### src/rtl/pkg_en.sv
// Shared ElectronNest token types and widths used by the external-memory bridge.
package pkg_en;
  localparam int WIDTH_DATA   = 32;
  localparam int WIDTH_EXADDR = 32;

  typedef struct packed {
    logic                    v;
    logic                    a;
    logic                    r;
    logic                    c;
    logic [WIDTH_EXADDR-1:0] i;
    logic [WIDTH_DATA-1:0]   d;
  } FTk_t;

  typedef struct packed {
    logic n;
    logic t;
    logic v;
    logic c;
  } BTk_t;
endpackage

### src/rtl/ext_mem_bridge_if.sv
// Bus bundle between ElectronNest load/store ports, the bridge and its BRAM.
// master = bridge side, slave = system/BRAM side.
interface ext_mem_bridge_if #(
  parameter int DEPTH_MEM = 1024
);
  localparam int AW = $clog2(DEPTH_MEM);

  logic                                I_Boot;
  logic                                O_Boot;
  logic                                I_Ld_Req;
  logic [pkg_en::WIDTH_EXADDR-1:0]     I_Ld_Addr;
  pkg_en::FTk_t                        O_Ld_FTk;
  pkg_en::BTk_t                        I_Ld_BTk;
  logic                                I_St_Req;
  logic [pkg_en::WIDTH_EXADDR-1:0]     I_St_Addr;
  pkg_en::FTk_t                        I_St_FTk;
  pkg_en::BTk_t                        O_St_BTk;
  logic                                O_Mem_En;
  logic                                O_Mem_We;
  logic [AW-1:0]                       O_Mem_Addr;
  logic [pkg_en::WIDTH_DATA-1:0]       O_Mem_WData;
  logic [pkg_en::WIDTH_DATA-1:0]       I_Mem_RData;

  modport master (
    input  I_Boot, I_Ld_Req, I_Ld_Addr, I_Ld_BTk, I_St_Req, I_St_Addr, I_St_FTk, I_Mem_RData,
    output O_Boot, O_Ld_FTk, O_St_BTk, O_Mem_En, O_Mem_We, O_Mem_Addr, O_Mem_WData
  );

  modport slave (
    output I_Boot, I_Ld_Req, I_Ld_Addr, I_Ld_BTk, I_St_Req, I_St_Addr, I_St_FTk, I_Mem_RData,
    input  O_Boot, O_Ld_FTk, O_St_BTk, O_Mem_En, O_Mem_We, O_Mem_Addr, O_Mem_WData
  );
endinterface

### src/rtl/ext_mem_bridge.sv
// Bridge from ElectronNest load/store ports to a 1-cycle-latency single-port BRAM:
// boot stream (pad + config words), then load/store service through a 2-deep token FIFO.
module ext_mem_bridge #(
  parameter int DEPTH_MEM = 1024,
  parameter int BOOT_PAD  = 3,
  parameter int BOOT_LEN  = 5
) (
  input  logic             clock,
  input  logic             reset,
  ext_mem_bridge_if.master bus
);
  import pkg_en::*;

  localparam int AW = $clog2(DEPTH_MEM);
  localparam int PW = $clog2(BOOT_PAD + 1);
  localparam int LW = $clog2(BOOT_LEN + 1);

  typedef enum logic [1:0] {ST_IDLE, ST_PAD, ST_CFG, ST_RUN} state_t;

  state_t                  state_q, state_d;
  logic [PW-1:0]           pad_cnt_q, pad_cnt_d;
  logic [LW-1:0]           cfg_cnt_q, cfg_cnt_d;
  logic                    rd_pend_q, rd_pend_d;
  logic [WIDTH_EXADDR-1:0] rd_tag_q, rd_tag_d;
  FTk_t                    fifo_q [2];
  FTk_t                    fifo_d [2];
  logic                    rd_ptr_q, rd_ptr_d;
  logic                    wr_ptr_q, wr_ptr_d;
  logic [1:0]              count_q, count_d;

  logic                    boot_go, pad_phase, pad_push, pad_last;
  logic                    pop, push, cfg_read, ld_accept, st_write, st_nack;
  logic [1:0]              occ_next;
  FTk_t                    push_tok;
  logic                    mem_en, mem_we;
  logic [AW-1:0]           mem_addr;
  logic [WIDTH_DATA-1:0]   mem_wdata;
  BTk_t                    st_btk;

  always_ff @(posedge clock or posedge reset) begin
    if (reset) begin
      state_q   <= ST_IDLE;
      pad_cnt_q <= '0;
      cfg_cnt_q <= '0;
      rd_pend_q <= 1'b0;
      rd_tag_q  <= '0;
      rd_ptr_q  <= 1'b0;
      wr_ptr_q  <= 1'b0;
      count_q   <= '0;
      for (int k = 0; k < 2; k++) fifo_q[k] <= '0;
    end else begin
      state_q   <= state_d;
      pad_cnt_q <= pad_cnt_d;
      cfg_cnt_q <= cfg_cnt_d;
      rd_pend_q <= rd_pend_d;
      rd_tag_q  <= rd_tag_d;
      rd_ptr_q  <= rd_ptr_d;
      wr_ptr_q  <= wr_ptr_d;
      count_q   <= count_d;
      for (int k = 0; k < 2; k++) fifo_q[k] <= fifo_d[k];
    end
  end

  always_comb begin
    state_d   = state_q;
    pad_cnt_d = pad_cnt_q;
    cfg_cnt_d = cfg_cnt_q;
    rd_pend_d = 1'b0;
    rd_tag_d  = rd_tag_q;
    rd_ptr_d  = rd_ptr_q;
    wr_ptr_d  = wr_ptr_q;
    fifo_d    = fifo_q;
    push_tok  = '0;
    cfg_read  = 1'b0;
    ld_accept = 1'b0;
    st_write  = 1'b0;
    mem_en    = 1'b0;
    mem_we    = 1'b0;
    mem_addr  = '0;
    mem_wdata = '0;

    // The first pad is pushed in the I_Boot cycle itself so it is visible one cycle later.
    boot_go   = (state_q == ST_IDLE) && bus.I_Boot && !reset;
    pad_phase = boot_go || (state_q == ST_PAD);
    pop       = (count_q != 2'd0) && !bus.I_Ld_BTk.n;
    pad_push  = pad_phase && ((count_q != 2'd2) || pop);
    pad_last  = pad_push && (pad_cnt_q == PW'(BOOT_PAD - 1));
    push      = pad_push || rd_pend_q;
    occ_next  = count_q - {1'b0, pop} + {1'b0, push};

    if (pad_push) begin
      push_tok.v = 1'b1;
      push_tok.a = (pad_cnt_q == '0);
      pad_cnt_d  = pad_cnt_q + PW'(1);
    end else if (rd_pend_q) begin
      push_tok.v = 1'b1;
      push_tok.i = rd_tag_q;
      push_tok.d = bus.I_Mem_RData;
    end

    // A read is only issued when its data is sure to find a free FIFO slot next cycle,
    // counting this cycle's pop and push, so BRAM data never has to be held.
    cfg_read  = (pad_last || (state_q == ST_CFG)) && (cfg_cnt_q < LW'(BOOT_LEN))
                && (occ_next < 2'd2);
    ld_accept = (state_q == ST_RUN) && bus.I_Ld_Req && (occ_next < 2'd2);
    st_write  = (state_q == ST_RUN) && bus.I_St_Req && bus.I_St_FTk.v && !ld_accept;

    if (cfg_read) begin
      mem_en    = 1'b1;
      mem_addr  = AW'(cfg_cnt_q);
      rd_pend_d = 1'b1;
      rd_tag_d  = '0;
      cfg_cnt_d = cfg_cnt_q + LW'(1);
    end else if (ld_accept) begin
      mem_en    = 1'b1;
      mem_addr  = bus.I_Ld_Addr[AW-1:0];
      rd_pend_d = 1'b1;
      rd_tag_d  = bus.I_Ld_Addr;
    end else if (st_write) begin
      mem_en    = 1'b1;
      mem_we    = 1'b1;
      mem_addr  = bus.I_St_Addr[AW-1:0];
      mem_wdata = bus.I_St_FTk.d;
    end

    if (push) begin
      fifo_d[wr_ptr_q] = push_tok;
      wr_ptr_d         = ~wr_ptr_q;
    end
    if (pop) rd_ptr_d = ~rd_ptr_q;
    count_d = occ_next;

    case (state_q)
      ST_IDLE: if (boot_go) state_d = pad_last ? ST_CFG : ST_PAD;
      ST_PAD:  if (pad_last) state_d = ST_CFG;
      ST_CFG:  if ((cfg_cnt_q == LW'(BOOT_LEN)) && !rd_pend_q) state_d = ST_RUN;
      default: state_d = state_q;
    endcase
  end

  always_comb begin
    st_nack  = bus.I_St_Req && !st_write && !reset;
    st_btk   = '0;
    st_btk.n = st_nack;
  end

  assign bus.O_Boot      = (state_q == ST_PAD) || (state_q == ST_CFG);
  assign bus.O_Ld_FTk    = (count_q != 2'd0) ? fifo_q[rd_ptr_q] : '0;
  assign bus.O_St_BTk    = st_btk;
  assign bus.O_Mem_En    = mem_en;
  assign bus.O_Mem_We    = mem_we;
  assign bus.O_Mem_Addr  = mem_addr;
  assign bus.O_Mem_WData = mem_wdata;

  logic unused_bits;
  assign unused_bits = ^{bus.I_Ld_BTk.t, bus.I_Ld_BTk.v, bus.I_Ld_BTk.c,
                         bus.I_St_FTk.a, bus.I_St_FTk.r, bus.I_St_FTk.c, bus.I_St_FTk.i,
                         bus.I_St_Addr[WIDTH_EXADDR-1:AW]};
endmodule

### src/flat_wrapper.sv
// flat-port wrapper written by rule: the top's interface ports become plain ports
module ext_mem_bridge_flat import pkg_en::*;
#(
  parameter int DEPTH_MEM = 1024,
  parameter int BOOT_PAD  = 3,
  parameter int BOOT_LEN  = 5
)
  (clock, reset, bus_I_Boot, bus_I_Ld_Req, bus_I_Ld_Addr, bus_I_Ld_BTk, bus_I_St_Req, bus_I_St_Addr, bus_I_St_FTk, bus_I_Mem_RData, bus_O_Boot, bus_O_Ld_FTk, bus_O_St_BTk, bus_O_Mem_En, bus_O_Mem_We, bus_O_Mem_Addr, bus_O_Mem_WData);
  ext_mem_bridge_if #(.DEPTH_MEM(DEPTH_MEM)) bus_i ();
  input  logic clock;
  input  logic reset;
  input wire logic [$bits(bus_i.I_Boot)-1:0] bus_I_Boot;
  input wire logic [$bits(bus_i.I_Ld_Req)-1:0] bus_I_Ld_Req;
  input wire logic [$bits(bus_i.I_Ld_Addr)-1:0] bus_I_Ld_Addr;
  input wire logic [$bits(bus_i.I_Ld_BTk)-1:0] bus_I_Ld_BTk;
  input wire logic [$bits(bus_i.I_St_Req)-1:0] bus_I_St_Req;
  input wire logic [$bits(bus_i.I_St_Addr)-1:0] bus_I_St_Addr;
  input wire logic [$bits(bus_i.I_St_FTk)-1:0] bus_I_St_FTk;
  input wire logic [$bits(bus_i.I_Mem_RData)-1:0] bus_I_Mem_RData;
  output wire logic [$bits(bus_i.O_Boot)-1:0] bus_O_Boot;
  output wire logic [$bits(bus_i.O_Ld_FTk)-1:0] bus_O_Ld_FTk;
  output wire logic [$bits(bus_i.O_St_BTk)-1:0] bus_O_St_BTk;
  output wire logic [$bits(bus_i.O_Mem_En)-1:0] bus_O_Mem_En;
  output wire logic [$bits(bus_i.O_Mem_We)-1:0] bus_O_Mem_We;
  output wire logic [$bits(bus_i.O_Mem_Addr)-1:0] bus_O_Mem_Addr;
  output wire logic [$bits(bus_i.O_Mem_WData)-1:0] bus_O_Mem_WData;
  assign bus_i.I_Boot = bus_I_Boot;
  assign bus_i.I_Ld_Req = bus_I_Ld_Req;
  assign bus_i.I_Ld_Addr = bus_I_Ld_Addr;
  assign bus_i.I_Ld_BTk = bus_I_Ld_BTk;
  assign bus_i.I_St_Req = bus_I_St_Req;
  assign bus_i.I_St_Addr = bus_I_St_Addr;
  assign bus_i.I_St_FTk = bus_I_St_FTk;
  assign bus_i.I_Mem_RData = bus_I_Mem_RData;
  assign bus_O_Boot = bus_i.O_Boot;
  assign bus_O_Ld_FTk = bus_i.O_Ld_FTk;
  assign bus_O_St_BTk = bus_i.O_St_BTk;
  assign bus_O_Mem_En = bus_i.O_Mem_En;
  assign bus_O_Mem_We = bus_i.O_Mem_We;
  assign bus_O_Mem_Addr = bus_i.O_Mem_Addr;
  assign bus_O_Mem_WData = bus_i.O_Mem_WData;
  ext_mem_bridge #(.DEPTH_MEM(DEPTH_MEM), .BOOT_PAD(BOOT_PAD), .BOOT_LEN(BOOT_LEN)) u_core (.clock(clock), .reset(reset), .bus(bus_i));
endmodule
### config.mk
export PLATFORM = ihp-sg13g2
export DESIGN_NAME = ext_mem_bridge_flat
export DESIGN_NICKNAME = d
export VERILOG_FILES = /design/src/rtl/pkg_en.sv /design/src/rtl/ext_mem_bridge_if.sv /design/src/rtl/ext_mem_bridge.sv /design/src/flat_wrapper.sv
export SDC_FILE = /design/constraint.sdc
export NUM_CORES = 1
export LEC_CHECK = 0
export BUFFER_PORTS_ARGS = -buffer_cell sg13g2_buf_2
export CORE_ASPECT_RATIO = 1.1
export CORE_MARGIN = 25
export CORE_UTILIZATION = 57
export DETAILED_ROUTE_END_ITERATION = 16
export GPL_TIMING_DRIVEN = 0
export PLACE_DENSITY = 0.85
export SYNTH_ARGS = -nofsm -noshare
export SYNTH_HDL_FRONTEND = slang
export SYNTH_SLANG_ARGS = --single-unit
### constraint.sdc
create_clock -name clock -period 8.1 [get_ports clock]
set_input_delay 0 -clock clock [delete_from_list [all_inputs] [get_ports clock]]
set_output_delay 0 -clock clock [all_outputs]
set_load 0.05 [all_outputs]
# [After elaboration in Yosys (flattened, before gate mapping)]
# Index checks and enable logic that the tools add are counted.
[totals] reg_bits=180 input_bits=173 out_inout_bits=117 elab_cells=106
[op_classes] add_sub_neg=4 n_lt_le_gt_ge=5 eq_ne=9 muxes=32 n_bitwise=4 n_reduce_logical=32
[ops] cell="$mux 68" n=5
[ops] cell="$mux 32" n=5
[ops] cell="$bwmux 136" n=1
[ops] cell="$mux 64" n=2
[ops] cell="$demux 68 s1" n=1
[ops] cell="$mux 10" n=3
[ops] cell="$logic_and 1x1->1" n=16
[ops] cell="$mux 1" n=10
[ops] cell="$mux 2" n=4
[ops] cell="$eq 2x2->1 const B" n=3
[ops] cell="$pmux 2 s3" n=1
[ops] cell="$logic_not 1->1" n=5
[ops] cell="$logic_or 1x1->1" n=5
[ops] cell="$ge 2x2->1 const B" n=2
[ops] cell="$logic_not 2->1" n=2
[ops] cell="$ne 2x1->1 const B" n=2
[ops] cell="$ne 2x2->1 const B" n=2
[ops] cell="$not 1->2" n=2
[ops] cell="$reduce_and 4->1" n=1
[ops] cell="$reduce_bool 2->1" n=2
[ops] cell="$add 3x1->3 const B" n=1
[ops] cell="$eq 3x3->1 const B" n=1
[ops] cell="$lt 3x3->1 const B" n=1
[ops] cell="$reduce_bool 3->1" n=1
[ops] cell="7 further kinds" n=8

# [Logic depth before layout (Yosys ltp)]
# Gate-level depths: netlist of run 1.
[logic_depth] ltp_word=14 mapped_depth=13 mapped_depth_nobuf=8

# [Worst setup path before layout of run 1]
# No wires, ideal clock.
[synth_path] path_kind="input to output" from="input reset" to="output bus_O_St_BTk[3]" t_arrival_ns=3.189 required_ns=8.100 path_slack_ns=4.911 path_stages=3 n_path_buf=1 path_cell_list="inv_1 > and3_1 > buf_1"
[synth_between] elab_chain_len=13
[synth_lines] item="start: declaration" line="flat_wrapper.sv:11" rtl="input logic reset;"
[synth_lines] item="$logic_not 1->1 *" line="ext_mem_bridge.sv:83, ext_mem_bridge.sv:142"
[synth_lines] item="$logic_and 1x1->1" line="ext_mem_bridge.sv:83" rtl="boot_go = (state_q == ST_IDLE) && bus.I_Boot && !reset;"
[synth_lines] item="$logic_or 1x1->1" line="ext_mem_bridge.sv:84" rtl="pad_phase = boot_go || (state_q == ST_PAD);"
[synth_lines] item="$logic_and 1x1->1" line="ext_mem_bridge.sv:86" rtl="pad_push = pad_phase && ((count_q != 2'd2) || pop);"
[synth_lines] item="$logic_or 1x1->1" line="ext_mem_bridge.sv:88" rtl="push = pad_push || rd_pend_q;"
[synth_lines] item="$add 2x1->2" line="ext_mem_bridge.sv:89" rtl="occ_next = count_q - {1'b0, pop} + {1'b0, push};"
[synth_lines] item="$lt 2x2->1" line="ext_mem_bridge.sv:105" rtl="ld_accept = (state_q == ST_RUN) && bus.I_Ld_Req && (occ_next < 2'd2);"
[synth_lines] item="$logic_and 1x1->1" line="ext_mem_bridge.sv:105"
[synth_lines] item="$logic_not 1->1" line="ext_mem_bridge.sv:106" rtl="st_write = (state_q == ST_RUN) && bus.I_St_Req && bus.I_St_FTk.v && !ld_accept;"
[synth_lines] item="$logic_and 1x1->1" line="ext_mem_bridge.sv:106"
[synth_lines] item="$logic_not 1->1" line="ext_mem_bridge.sv:142" rtl="st_nack = bus.I_St_Req && !st_write && !reset;"
[synth_lines] item="$logic_and 1x1->1" line="ext_mem_bridge.sv:142"
[synth_lines] item="$logic_and 1x1->1 *" line="ext_mem_bridge.sv:142"
[synth_lines] item="end: declaration" line="flat_wrapper.sv:22" rtl="output wire logic [$bits(bus_i.O_St_BTk)-1:0] bus_O_St_BTk;"
# Every way passes the cells marked *; elsewhere a longest branch is shown, timed or not.

# [Worst setup path in the final report of run 1]
[layout_path] from="register u_core.count_q[1]" to="output bus_O_Mem_WData[17]"
[layout_between] elab_chain_len=13 elab_cells_between_ends=19 cone_classes="add/sub (2); order compare (1); eq/ne (1); mux (3); reduce/logical (12)"
[layout_lines] item="start: declaration" line="ext_mem_bridge.sv:29" rtl="logic [1:0] count_q, count_d;"
[layout_lines] item="start signal: assignment" line="ext_mem_bridge.sv:59" rtl="count_q <= count_d;"
[layout_lines] item="branches (longest 12 deep; another with $sub 2x1->2)"
[layout_lines] item="$mux 32 *" line="ext_mem_bridge.sv:108" rtl="if (cfg_read) begin"
[layout_lines] item="end: declaration" line="flat_wrapper.sv:26" rtl="output wire logic [$bits(bus_i.O_Mem_WData)-1:0] bus_O_Mem_WData;"
# Every way passes the cells marked *.

==> metrics.md, run 1 <==
| Metric | Value |
|---|---|
| Status | `complete, but fails checks` |
| Failing checks | `fanout limit` |
| Final Cycle Share | `0.2904` |
| Max cap viols | `0` |
| Wirelength, routed | `44,110 um` |
| TritonCTS clock tree | `done` |
| Count of pins over their slew limit | `0` |
| Worst Setup SP | `u_core.count_q[1]$_DFF_PP0_` |
| Routed Antenna Nets | `0` |
| Core region area | `26,780 um2` |
| Wl on Metal2 | `22,450 um` |
| Die area | `46,700 um2` |
| R2R Path Start | `u_core.count_q[1]$_DFF_PP0_` |
| Wire length per cell | `31.44 um` |
| Power Density | `207.0 nW/um2` |
| Rel. slew slack | `0.8677` |
| CP Launch Type | `flop` |
| CP Class | `reg -> out` |
| Critical path arrival | `2350 ps` |
| Sequential share of the synthesized area | `0.5487` |
| Crit path cell chain | `buf_4 > buf_1 > nor2b_1 > o21ai_1 > nand3_1 > buf_1 > buf_1 > nand3_1 > buf_4 > a21o_1 > buf_4 > inv_8 > buf_8 > buf_1 > and2_1 > buf_2` |
| Fill count | `1,031` |
| Fmax | `425.1 MHz` |
| Fin crit period | `2352 ps` |
| Vias in the first global route | `8,597` |
| Largest net degree at the start of global routing | `17` |
| Slew @ Worst Pin | `331.7 ps` |
| Clock sink count | `176` |
| # IOs | `290` |
| Vias per cell | `6.047` |
| Initial Util | `0.5869` |
| CP top delay family | `buffers and inverters` |
| WL Metal4 | `2298 um` |
| Lkg Pwr | `540.0 nW` |
| CTS clock-pin slew for the worst setup and hold paths | `30 ps` |
| GR Overflow Total | `0` |
| Via count | `8,484` |
| Syn Std Cell Area | `15,720 um2` |
| Share of cells above drive strength 1 | `0.2288` |
| Metal3 Wirelength | `19,290 um` |
| Fin cells | `1,403` |
| Initial antenna violation count | `0` |
| Worst hold start | `bus_I_Ld_Req` |
| Final setup viols | `0` |
| # rows | `45` |
| Overall die width | `208.3 um` |
| DIE HEIGHT | `224.2 um` |
| VDD IR max | `6447 uV` |
| Initial DRC Count | `634` |
| Clk Tree Root Cell | `buf_8` |
| Mapped Cells | `943` |
| DP HPWL | `32,290 um` |
| Detailed Routing Iterations Pass 1 | `5` |
| Placed Instances | `1,265` |
| Hold Fails Final Rpt | `0` |
| Nets | `1,562` |
| CTS buffer count | `49` |
| Syn_area_per_cell | `16.67 um2` |
| Distinct cells, synth | `33` |
| Min-delay worst type | `in -> reg` |
| PostCTS Resize Cnt | `0` |
| GPL Wtd Cong | `0.7015` |
| Buffers from clock root to sink, at most | `3` |
| Post-synthesis register bit count | `176` |
| Max-fanout violation count | `1` |
| Fin Setup TNS | `0 ps` |
| Worst-Skew Late Latency | `370 ps` |
| Setup WS post-layout | `5748 ps` |
| Most frequent CP cell | `buf_1` |
| Max stage delay on crit path | `180 ps` |
| Tap Count | `0` |
| WP buf/inv | `10` |
| Pre-CTS setup slack | `5934 ps` |
| Drt drc | `0` |
| Worst EP required | `8100 ps` |
| Most common flop cell mapped by yosys | `dfrbpq_1` |
| Largest fanout on the critical path | `8` |
| RSZ-0062 raised after global routing | `no` |
| First-pass GRT wire length | `65,760 um` |
| Number of diodes | `0` |
| Warnings from Yosys | `1` |
| Slowest CP cell | `buf_1` |
| Worst Setup End Kind | `primary output` |
| Tot GR Track Use | `0.1241` |
| P&R area growth vs syn | `35.17%` |
| Port buffer count | `224` |
| Skew final | `5.957 ps` |
| H-tree Lvls | `5` |
## cells in the mapped netlist, types with 6 or more instances
| cell | instances | area (um2) |
|---|---|---|
| dfrbpq_1 | 176 | 8622 |
| nand2_1 | 105 | 762.0 |
| and2_1 | 97 | 880.0 |
| inv_1 | 97 | 528.0 |
| a21o_1 | 82 | 1041 |
| a21oi_1 | 78 | 707.6 |
| nand2b_1 | 71 | 644.1 |
| a22oi_1 | 68 | 737.7 |
| buf_1 | 37 | 268.5 |
| o21ai_1 | 36 | 326.6 |
| buf_2 | 23 | 208.7 |
| buf_8 | 14 | 330.2 |
| nor2_1 | 11 | 79.83 |
| nor3_1 | 6 | 54.43 |
## registers in the layout, indices dropped and copies added, names as in the netlist
| register | count |
|---|---|
| u_core.rd_tag_q | 32 |
| u_core.wr_ptr_q | 1 |
| u_core.pad_cnt_q | 2 |
| u_core.rd_pend_q | 1 |
| u_core.state_q | 2 |
| u_core.cfg_cnt_q | 3 |
| u_core.fifo_q | 132 |
| u_core.rd_ptr_q | 1 |
| u_core.count_q | 2 |
## path summary, 6_finish.rpt
kind                                              endpoint  slack [ps]  cells after the start
max                                    bus_O_Mem_WData[17]        5750                     16
min                        u_core.rd_tag_q[26]$_DFFE_PP0P_          90                      6
max reg2reg                u_core.rd_tag_q[23]$_DFFE_PP0P_        5790                     17
min reg2reg                 u_core.fifo_q[135]$_DFFE_PP0P_         280                      1
max in group asynchronous    u_core.fifo_q[40]$_DFFE_PP0P_        6880                      7
min in group asynchronous    u_core.state_q[1]$_DFFE_PP0P_         550                      5
## repair_timing
item	4_1_cts	5_1_grt
hold buffers	73	0
endpoints found under the hold margin	100	0
setup buffers	0	0
## cell usage in the layout, fill, tap and decap left out, drive strengths merged
cell / instances
a21o: 82
a21oi: 79
a221oi: 2
a22oi: 68
and2: 97
and3: 4
buf: 445
dfrbpq: 176
dlygate4sd3: 73
inv: 116
mux2: 1
nand2: 105
nand2b: 72
nand3: 5
nand4: 2
nor2: 11
nor2b: 4
nor3: 7
nor4: 1
o21ai: 36
or2: 4
or3: 1
tielo: 5
xnor2: 4
xor2: 3
## cell families after synthesis
kind of cell | count (synthesis) | share of synthesized area
buf+inv | 178 | 0.09168
compound gates | 267 | 0.1818
xor+xnor | 7 | 0.006466
mux | 1 | 0.001155
flops | 176 | 0.5487
simple gates | 313 | 0.1697
other cells | 1 | 0.0004619
## cell type report
cell class                      instances  area, um2  share of cell area
Sequential cell                       176       8622              0.4059
Clock inverter                         16      87.09            0.004100
Clock buffer                           49       1504             0.07081
Multi-Input combinational cell        588       5646              0.2658
Buffer                                 78      865.5             0.04074
Tie cell                                5      36.29            0.001708
Inverter                              100      575.2             0.02708
Timing Repair Buffer                  391       3906              0.1839
## metal layers
layer / part of all wire / up-vias / track usage
Metal1: - / 4140 / -
Metal2: 0.51 / 3976 / 0.3120
Metal3: 0.44 / 357 / 0.1905
Metal4: 0.052 / 11 / 0.005816
Metal5: 0.0016 / - / 0
## worst reg2reg max path: cells and delay by family (launching register included)
family,cells,stage delay (ps)
AND/OR/NAND/NOR,4,410
AO/OA/AOI/OAI,2,260
buffers and inverters,11,1300
flip-flops,1,170
## power by group
group	internal (mW)	total [mW]	switching, mW
clock	0.592	0.881	0.289
sequential	1.69	1.83	0.137
combinational	0.636	1.69	1.05
## metrics by stage
stage	area (um2)	hold slack [ps]	total power [mW]	util
6_report	21240	90.03	4.397	0.7932
5_1_grt	21240	94.32	4.591	0.7932
4_1_cts	21240	64.08	4.366	0.7932
3_5_place_dp	18460	163.5	3.451	0.6893
3_3_place_gp	17780	158.8	3.332	0.6638
2_1_floorplan	15750	95.57	2.910	-
Power figures use the tool's default switching activity.
==> run 2, diff against run 1 <==
Settings changed: CORE_UTILIZATION 57 to 47, PLACE_DENSITY 0.85 to 0.75.
Clock period 8.1 ns to 1.9 ns, I/O delays scaled along.
==> run 2 against run 1 <==
Net effect: worst setup slack got worse by 5700 ps; critical path type unchanged; sequential share of layout area fell by 2.0 points; critical path depth fell by 1; the flow finishes with violations (hold timing, fanout limit).
==> metrics.md, run 2 (same netlist as run 1, synthesis figures left out) <==
| Metric | Value |
|---|---|
| Metal4 Use GR | `0.002582 (-0.003234)` |
| Power Density | `861.8 nW/um2 (+320%)` |
| Slew @ Worst Pin | `257.8 ps (-73.95 ps)` |
| Buffers from clock root to sink, at most | `3 (unchanged)` |
| Largest fanout on the critical path | `8 (unchanged)` |
| Tot GR Track Use | `0.1067 (-0.01748)` |
| Overall die width | `224.4 um (+7.7%)` |
| Number of diodes | `0 (unchanged)` |
| Die area | `54,250 um2 (+16%)` |
| Port buffer count | `224 (unchanged)` |
| Via count | `8,402 (-0.97%)` |
| Critical path arrival | `1890 ps (-460 ps)` |
| Fill count | `1,479 (+43%)` |
| Lkg Pwr | `876.2 nW (+62%)` |
| Final setup viols | `0 (unchanged)` |
| Min-delay worst type | `in -> reg` |
| Clk Tree Root Cell | `buf_8` |
| Worst EP required | `1900 ps (-6200 ps)` |
| H-tree Lvls | `5 (unchanged)` |
| Clock sink count | `176 (unchanged)` |
| Rel. slew slack | `0.8972 (+0.02949)` |
| Largest net degree at the start of global routing | `17 (unchanged)` |
| Fmax | `530.5 MHz` |
| Metal2 Use GR | `0.2651 (-0.04691)` |
| Hold Fails Final Rpt | `1 (+1)` |
| R2R depth | `14 (-3)` |
| RSZ-0062 raised after global routing | `yes` |
| Tap Count | `0 (unchanged)` |
| Initial Util | `0.4786 (-0.1083)` |
| # IOs | `290 (unchanged)` |
| Share of cells above drive strength 1 | `0.2619 (+0.03314)` |
| Fin cells | `1,424 (+1.5%)` |
| Status | `complete, but fails checks` |
| First-pass GRT wire length | `65,220 um (-0.83%)` |
| Final Cycle Share | `0.9922` |
| Max-fanout violation count | `1 (unchanged)` |
| Worst Setup End Kind | `primary output` |
| Detailed Routing Iterations Pass 1 | `4 (-1)` |
| Busiest layer in global routing | `Metal2` |
| Fin Setup TNS | `0 ps (unchanged)` |
| Fin crit period | `1885 ps` |
| DP HPWL | `32,210 um (-0.24%)` |
| Biggest register | `u_core.fifo_q` |
| TritonCTS clock tree | `done` |
| Vias per cell | `5.900 (-2.4%)` |
| VDD IR max | `14,160 uV (+120%)` |
| Max cap viols | `0 (unchanged)` |
| CTS clock-pin slew for the worst setup and hold paths | `30 ps (about the same)` |
| GPL Wtd Cong | `0.6371 (-9.2%)` |
| Count of pins over their slew limit | `0 (unchanged)` |
| DIE HEIGHT | `241.8 um (+7.9%)` |
| Storage element area | `8626 um2 (about the same)` |
| Failing checks | `hold timing, fanout limit` |
| Wire length per cell | `31.79 um (+1.1%)` |
| Drt drc | `0 (unchanged)` |
| # rows | `50 (+11%)` |
| CP Class | `reg -> out` |
| Vias in the first global route | `8,648 (+0.59%)` |
| Wirelength, routed | `45,260 um (+2.6%)` |
| Worst-Skew Late Latency | `380 ps (about the same)` |
| Most common cell after layout, fill and taps aside | `buf_2` |
| Initial antenna violation count | `0 (unchanged)` |
| Core region area | `32,840 um2 (+23%)` |
| P&R area growth vs syn | `42.36%` |
| GR Overflow Total | `0 (unchanged)` |
| Most frequent cells in the layout | `231 x buf_2, 174 x dfrbpq_1, 118 x buf_1` |
| Metal3 Usage GRT | `0.1697 (-0.02085)` |
| Hold WS | `-2.620 ps (-92.65 ps)` |
| CP Launch Type | `flop` |
| Initial DRC Count | `642 (+1.3%)` |
| Biggest regs | `u_core.fifo_q x132, u_core.rd_tag_q x32, u_core.cfg_cnt_q x3` |
| Min-Delay Path Depth | `4 (-2)` |
| Nets | `1,583 (+1.3%)` |
| Multi-input logic area | `5685 um2 (+0.67%)` |
| Max reg flops | `132 (unchanged)` |
| Routed Antenna Nets | `0 (unchanged)` |
| CTS buffer count | `49 (unchanged)` |
| Placed Instances | `1,264 (-0.079%)` |
| Skew final | `23.10 ps (+17.15 ps)` |
[run 2: cell types whose count changed in the layout (fill, tap and decap cells not counted), moves of 8 or more]
cell and delta:
buf_16 +9, buf_1 -13, and2_1 -9, buf_2 -16, buf_4 +8, and2_2 +9
buf_8 +34
[run 2: timing repair]
item | CTS | global route
hold endpoints to repair | 99 | 1
resized for setup | 85 | 65
setup buffers | 17 | 12
pin swaps | 10 | 34
hold buffers | 71 | 1
setup endpoints to repair | 189 | 198
[run 2: critical path: stages, from the launching register on]
cell and delay (ps):
dfrbpq_2 190, buf_8 80, buf_16 70, nor2_2 20
a221oi_1 130, buf_2 120, or2_1 80, nand3_1 90
buf_4 110, a21o_1 120, buf_8 100, inv_16 40
buf_8 70, buf_16 70, and2_1 120, buf_8 110
[run 2: metrics by stage]
stage               area [um2]    util  total power [mW]  setup slack, ps
finish                   22370  0.6813             19.28            14.83
global placement         17780  0.5414             14.27           -543.3
global route             22370  0.6813             20.18           -116.0
detailed placement       18450  0.5619             14.76           -376.7
CTS                      21830  0.6646             18.94           0.3193
floorplan                15750       -             12.37            98.26
[run 2: report_power, final]
part	switching, mW	total (mW)	internal (mW)
Clock	1.25	3.77	2.52
Sequential	0.569	7.77	7.20
Combinational	4.57	7.74	3.17
[run 2: area by class of cell]
cell class | instances | area share
Sequential cell | 176 | 0.3855
Clock buffer | 49 | 0.06723
Multi-Input combinational cell | 588 | 0.2541
Inverter | 100 | 0.02652
Clock inverter | 16 | 0.003893
Timing Repair Buffer | 416 | 0.2215
Tie cell | 5 | 0.001622
Buffer | 74 | 0.03966
[run 2: final timing paths]
kind	to	start	slack, ps
max in group asynchronous	u_core.rd_tag_q[8]$_DFFE_PP0P_	reset	620
worst min-delay path	u_core.state_q[1]$_DFFE_PP0P_	bus_I_Boot	-3
worst max-delay path	bus_O_Mem_WData[21]	u_core.rd_pend_q$_DFF_PP0_	10
worst min register to register	u_core.fifo_q[66]$_DFFE_PP0P_	u_core.fifo_q[66]$_DFFE_PP0P_	290
worst max register to register	u_core.rd_tag_q[29]$_DFFE_PP0P_	u_core.rd_pend_q$_DFF_PP0_	90
min in group asynchronous	u_core.rd_tag_q[28]$_DFFE_PP0P_	reset	430
[run 2: routing by layer]
metal / share of wire / wire (um) / vias up
Metal1: - / - / 4173
Metal2: 0.51 / 23090 / 3935
Metal3: 0.45 / 20230 / 291
Metal4: 0.042 / 1922 / 3
Metal5: 0.00046 / 21 / -
==> run 3, diff against run 2 <==
Settings changed: CORE_UTILIZATION 47 to 57, PLACE_DENSITY 0.75 to 0.85.
Clock period 1.9 ns to 2.37 ns, I/O delays scaled along.
==> run 3 against run 2 <==
Net effect: the flow finishes with violations (fanout limit); total power down 22%; critical endpoint is now bus_O_Mem_WData[12]; die area shrank 14%; sequential power decreased by 20%; critical path depth increased by 1; wire length down 0.63%.
==> metrics.md, run 3 (same netlist as run 1, synthesis figures left out) <==
| Metric | Value |
|---|---|
| Max stage delay on crit path | `170 ps (-20 ps)` |
| Fill count | `1,029 (-30%)` |
| Buffers from clock root to sink, at most | `3 (unchanged)` |
| Lkg Pwr | `539.9 nW (-38%)` |
| Clock sink count | `176 (unchanged)` |
| R2R Path Start | `u_core.state_q[0]$_DFFE_PP0P_` |
| Crit path cell chain | `buf_4 > buf_2 > nor2b_1 > o21ai_1 > nand3_1 > buf_1 > buf_2 > nand3_1 > buf_4 > a21o_1 > buf_4 > inv_8 > buf_8 > buf_1 > and2_1 > buf_2` |
| GR Overflow Total | `0 (unchanged)` |
| Worst Setup End Kind | `primary output` |
| Wl on Metal2 | `23,120 um (+0.13%)` |
| Tot GR Track Use | `0.1258 (+0.01909)` |
| DP HPWL | `32,330 um (+0.37%)` |
| # IOs | `290 (unchanged)` |
| RSZ-0062 raised after global routing | `no` |
| DIE HEIGHT | `224.2 um (-7.3%)` |
| # rows | `45 (-10%)` |
| Detailed Routing Iterations Pass 1 | `5 (+1)` |
| Share of cells above drive strength 1 | `0.2313 (-0.03062)` |
| Routed Antenna Nets | `0 (unchanged)` |
| Initial Util | `0.5869 (+0.1083)` |
| Total placed instance area | `18,470 um2 (about the same)` |
| Rel. slew slack | `0.8721 (-0.02512)` |
| Highest Signal Layer | `Metal5` |
| Worst hold start | `bus_I_Ld_Req` |
| Initial DRC Count | `664 (+3.4%)` |
| Design Power | `15.07 mW (-22%)` |
| Fmax | `459.9 MHz` |
| Critical path arrival | `2170 ps (+280 ps)` |
| Vias per cell | `6.195 (+5.0%)` |
| Final Cycle Share | `0.9174` |
| Min-Delay Path Depth | `6 (+2)` |
| Tap Count | `0 (unchanged)` |
| WL Metal4 | `2427 um (+26%)` |
| Metal3 Wirelength | `19,380 um (-4.2%)` |
| Endpoint, Worst Hold | `u_core.rd_tag_q[25]$_DFFE_PP0P_` |
| Port buffer count | `224 (unchanged)` |
| Final setup viols | `0 (unchanged)` |
| Power Density | `708.9 nW/um2 (-18%)` |
| Number of diodes | `0 (unchanged)` |
| Biggest register | `u_core.fifo_q` |
| Slowest CP cell | `dfrbpq_1` |
| Reg2reg setup slack | `230 ps (+140 ps)` |
| Skew final | `11.91 ps (-11.19 ps)` |
| Status | `complete, but fails checks` |
| Biggest regs | `u_core.fifo_q x132, u_core.rd_tag_q x32, u_core.cfg_cnt_q x3` |
| Largest fanout on the critical path | `8 (unchanged)` |
| H-tree Lvls | `5 (unchanged)` |
| Worst EP required | `2370 ps (+470 ps)` |
| Die area | `46,700 um2 (-14%)` |
| Max-fanout violation count | `1 (unchanged)` |
| Placed Instances | `1,266 (+0.16%)` |
| Core region area | `26,780 um2 (-18%)` |
| Worst-Skew Late Latency | `370 ps (about the same)` |
| Most common cell after layout, fill and taps aside | `buf_2` |
| TritonCTS clock tree | `done` |
| P&R area growth vs syn | `35.25%` |
| Overall die width | `208.3 um (-7.1%)` |
| Reg2reg end | `u_core.fifo_q[123]$_DFFE_PP0P_` |
| Initial antenna violation count | `0 (unchanged)` |
| Max cap viols | `0 (unchanged)` |
| Final Cell Area | `21,260 um2 (-5.0%)` |
| Final Core Density | `0.7937 (+0.1124)` |
| Vias in the first global route | `8,547 (-1.2%)` |
| VDD IR max | `13,500 uV (-4.7%)` |
| First-pass GRT wire length | `66,020 um (+1.2%)` |
| Count of pins over their slew limit | `0 (unchanged)` |
| Fin crit period | `2174 ps` |
| CP Launch Type | `flop` |
| Hold Fails Final Rpt | `0 (-1)` |
| Nets | `1,564 (-1.2%)` |
| CP Class | `reg -> out` |
| Drt drc | `0 (unchanged)` |
| Max reg flops | `132 (unchanged)` |
| CTS buffer count | `49 (unchanged)` |
| Via count | `8,704 (+3.6%)` |
| GPL Wtd Cong | `0.7070 (+11%)` |
| Most frequent cells in the layout | `250 x buf_2, 176 x dfrbpq_1, 131 x buf_1` |
| Wire length per cell | `32.01 um (+0.71%)` |
| Min-delay worst type | `in -> reg` |
| Fin cells | `1,405 (-1.3%)` |
| Setup WS post-layout | `195.7 ps (+180.9 ps)` |
| CTS clock-pin slew for the worst setup and hold paths | `30 ps (about the same)` |
| Largest net degree at the start of global routing | `17 (unchanged)` |
| R2R depth | `13 (-1)` |
| Worst Setup SP | `u_core.count_q[1]$_DFF_PP0_` |
| Wirelength, routed | `44,980 um (-0.63%)` |
| Pre-CTS setup slack | `163.4 ps (+540.1 ps)` |
| Slew @ Worst Pin | `320.7 ps (+62.97 ps)` |
| Clk Tree Root Cell | `buf_8` |
| Failing checks | `fanout limit` |
==> run 3: report_power, final <==
group / total [mW] / internal [mW] / switching (mW)
registers: 6.24 / 5.77 / 0.465
logic: 5.81 / 2.18 / 3.63
clock network: 3.02 / 2.02 / 0.999
total: 15.1 / 9.98 / 5.09
==> run 3: critical path, delay by kind of cell, from the launching register on <==
kind | cells | cell delay [ps]
compound gates | 2 | 180
buf+inv | 10 | 1030
simple gates | 4 | 410
flops | 1 | 170
==> run 3: metal layers <==
layer | up-vias | GRT usage
Metal1 | 4151 | -
Metal2 | 4123 | 0.3209
Metal3 | 424 | 0.1910
Metal4 | 6 | 0.003600
Metal5 | - | 0
==> run 3: through the flow <==
stage	hold slack, ps	TNS [ps]
2_1_floorplan	95.57	0
3_3_place_gp	159.5	-750.1
3_5_place_dp	165.5	0
4_1_cts	54.02	0
5_1_grt	71.50	0
6_report	77.49	0
==> run 3: cell type report <==
class | count | area, um2 | share of cell area
sequential | 176 | 8622 | 0.4056
multi-input combinational | 588 | 5646 | 0.2656
tie | 5 | 36.29 | 0.001707
clock inverter | 16 | 87.09 | 0.004097
clock buffer | 49 | 1504 | 0.07076
timing repair buffer | 393 | 3917 | 0.1843
inverter | 100 | 577.0 | 0.02714
buffer | 78 | 865.5 | 0.04072
==> run 3: worst max-delay path by stage <==
stage | end | slack [ps] | cells past startpoint
6_report | bus_O_Mem_WData[12] | 200 | 16
4_1_cts | bus_O_Mem_Addr[1] | 20 | 16
5_1_grt | bus_O_Mem_WData[28] | 10 | 16
3_5_place_dp | u_core.rd_tag_q[21]$_DFFE_PP0P_ | 160 | 17
2_1_floorplan | bus_O_St_BTk[3] | 570 | 3
3_3_place_gp | u_core.fifo_q[124]$_DFFE_PP0P_ | -20 | 2
==> run 3: what timing repair did <==
action | in CTS | in global routing
setup buffers | 0 | 2
resized for setup | 0 | 3
setup endpoints to repair | 0 | 48
hold endpoints to repair | 100 | 0
hold buffers | 72 | 0
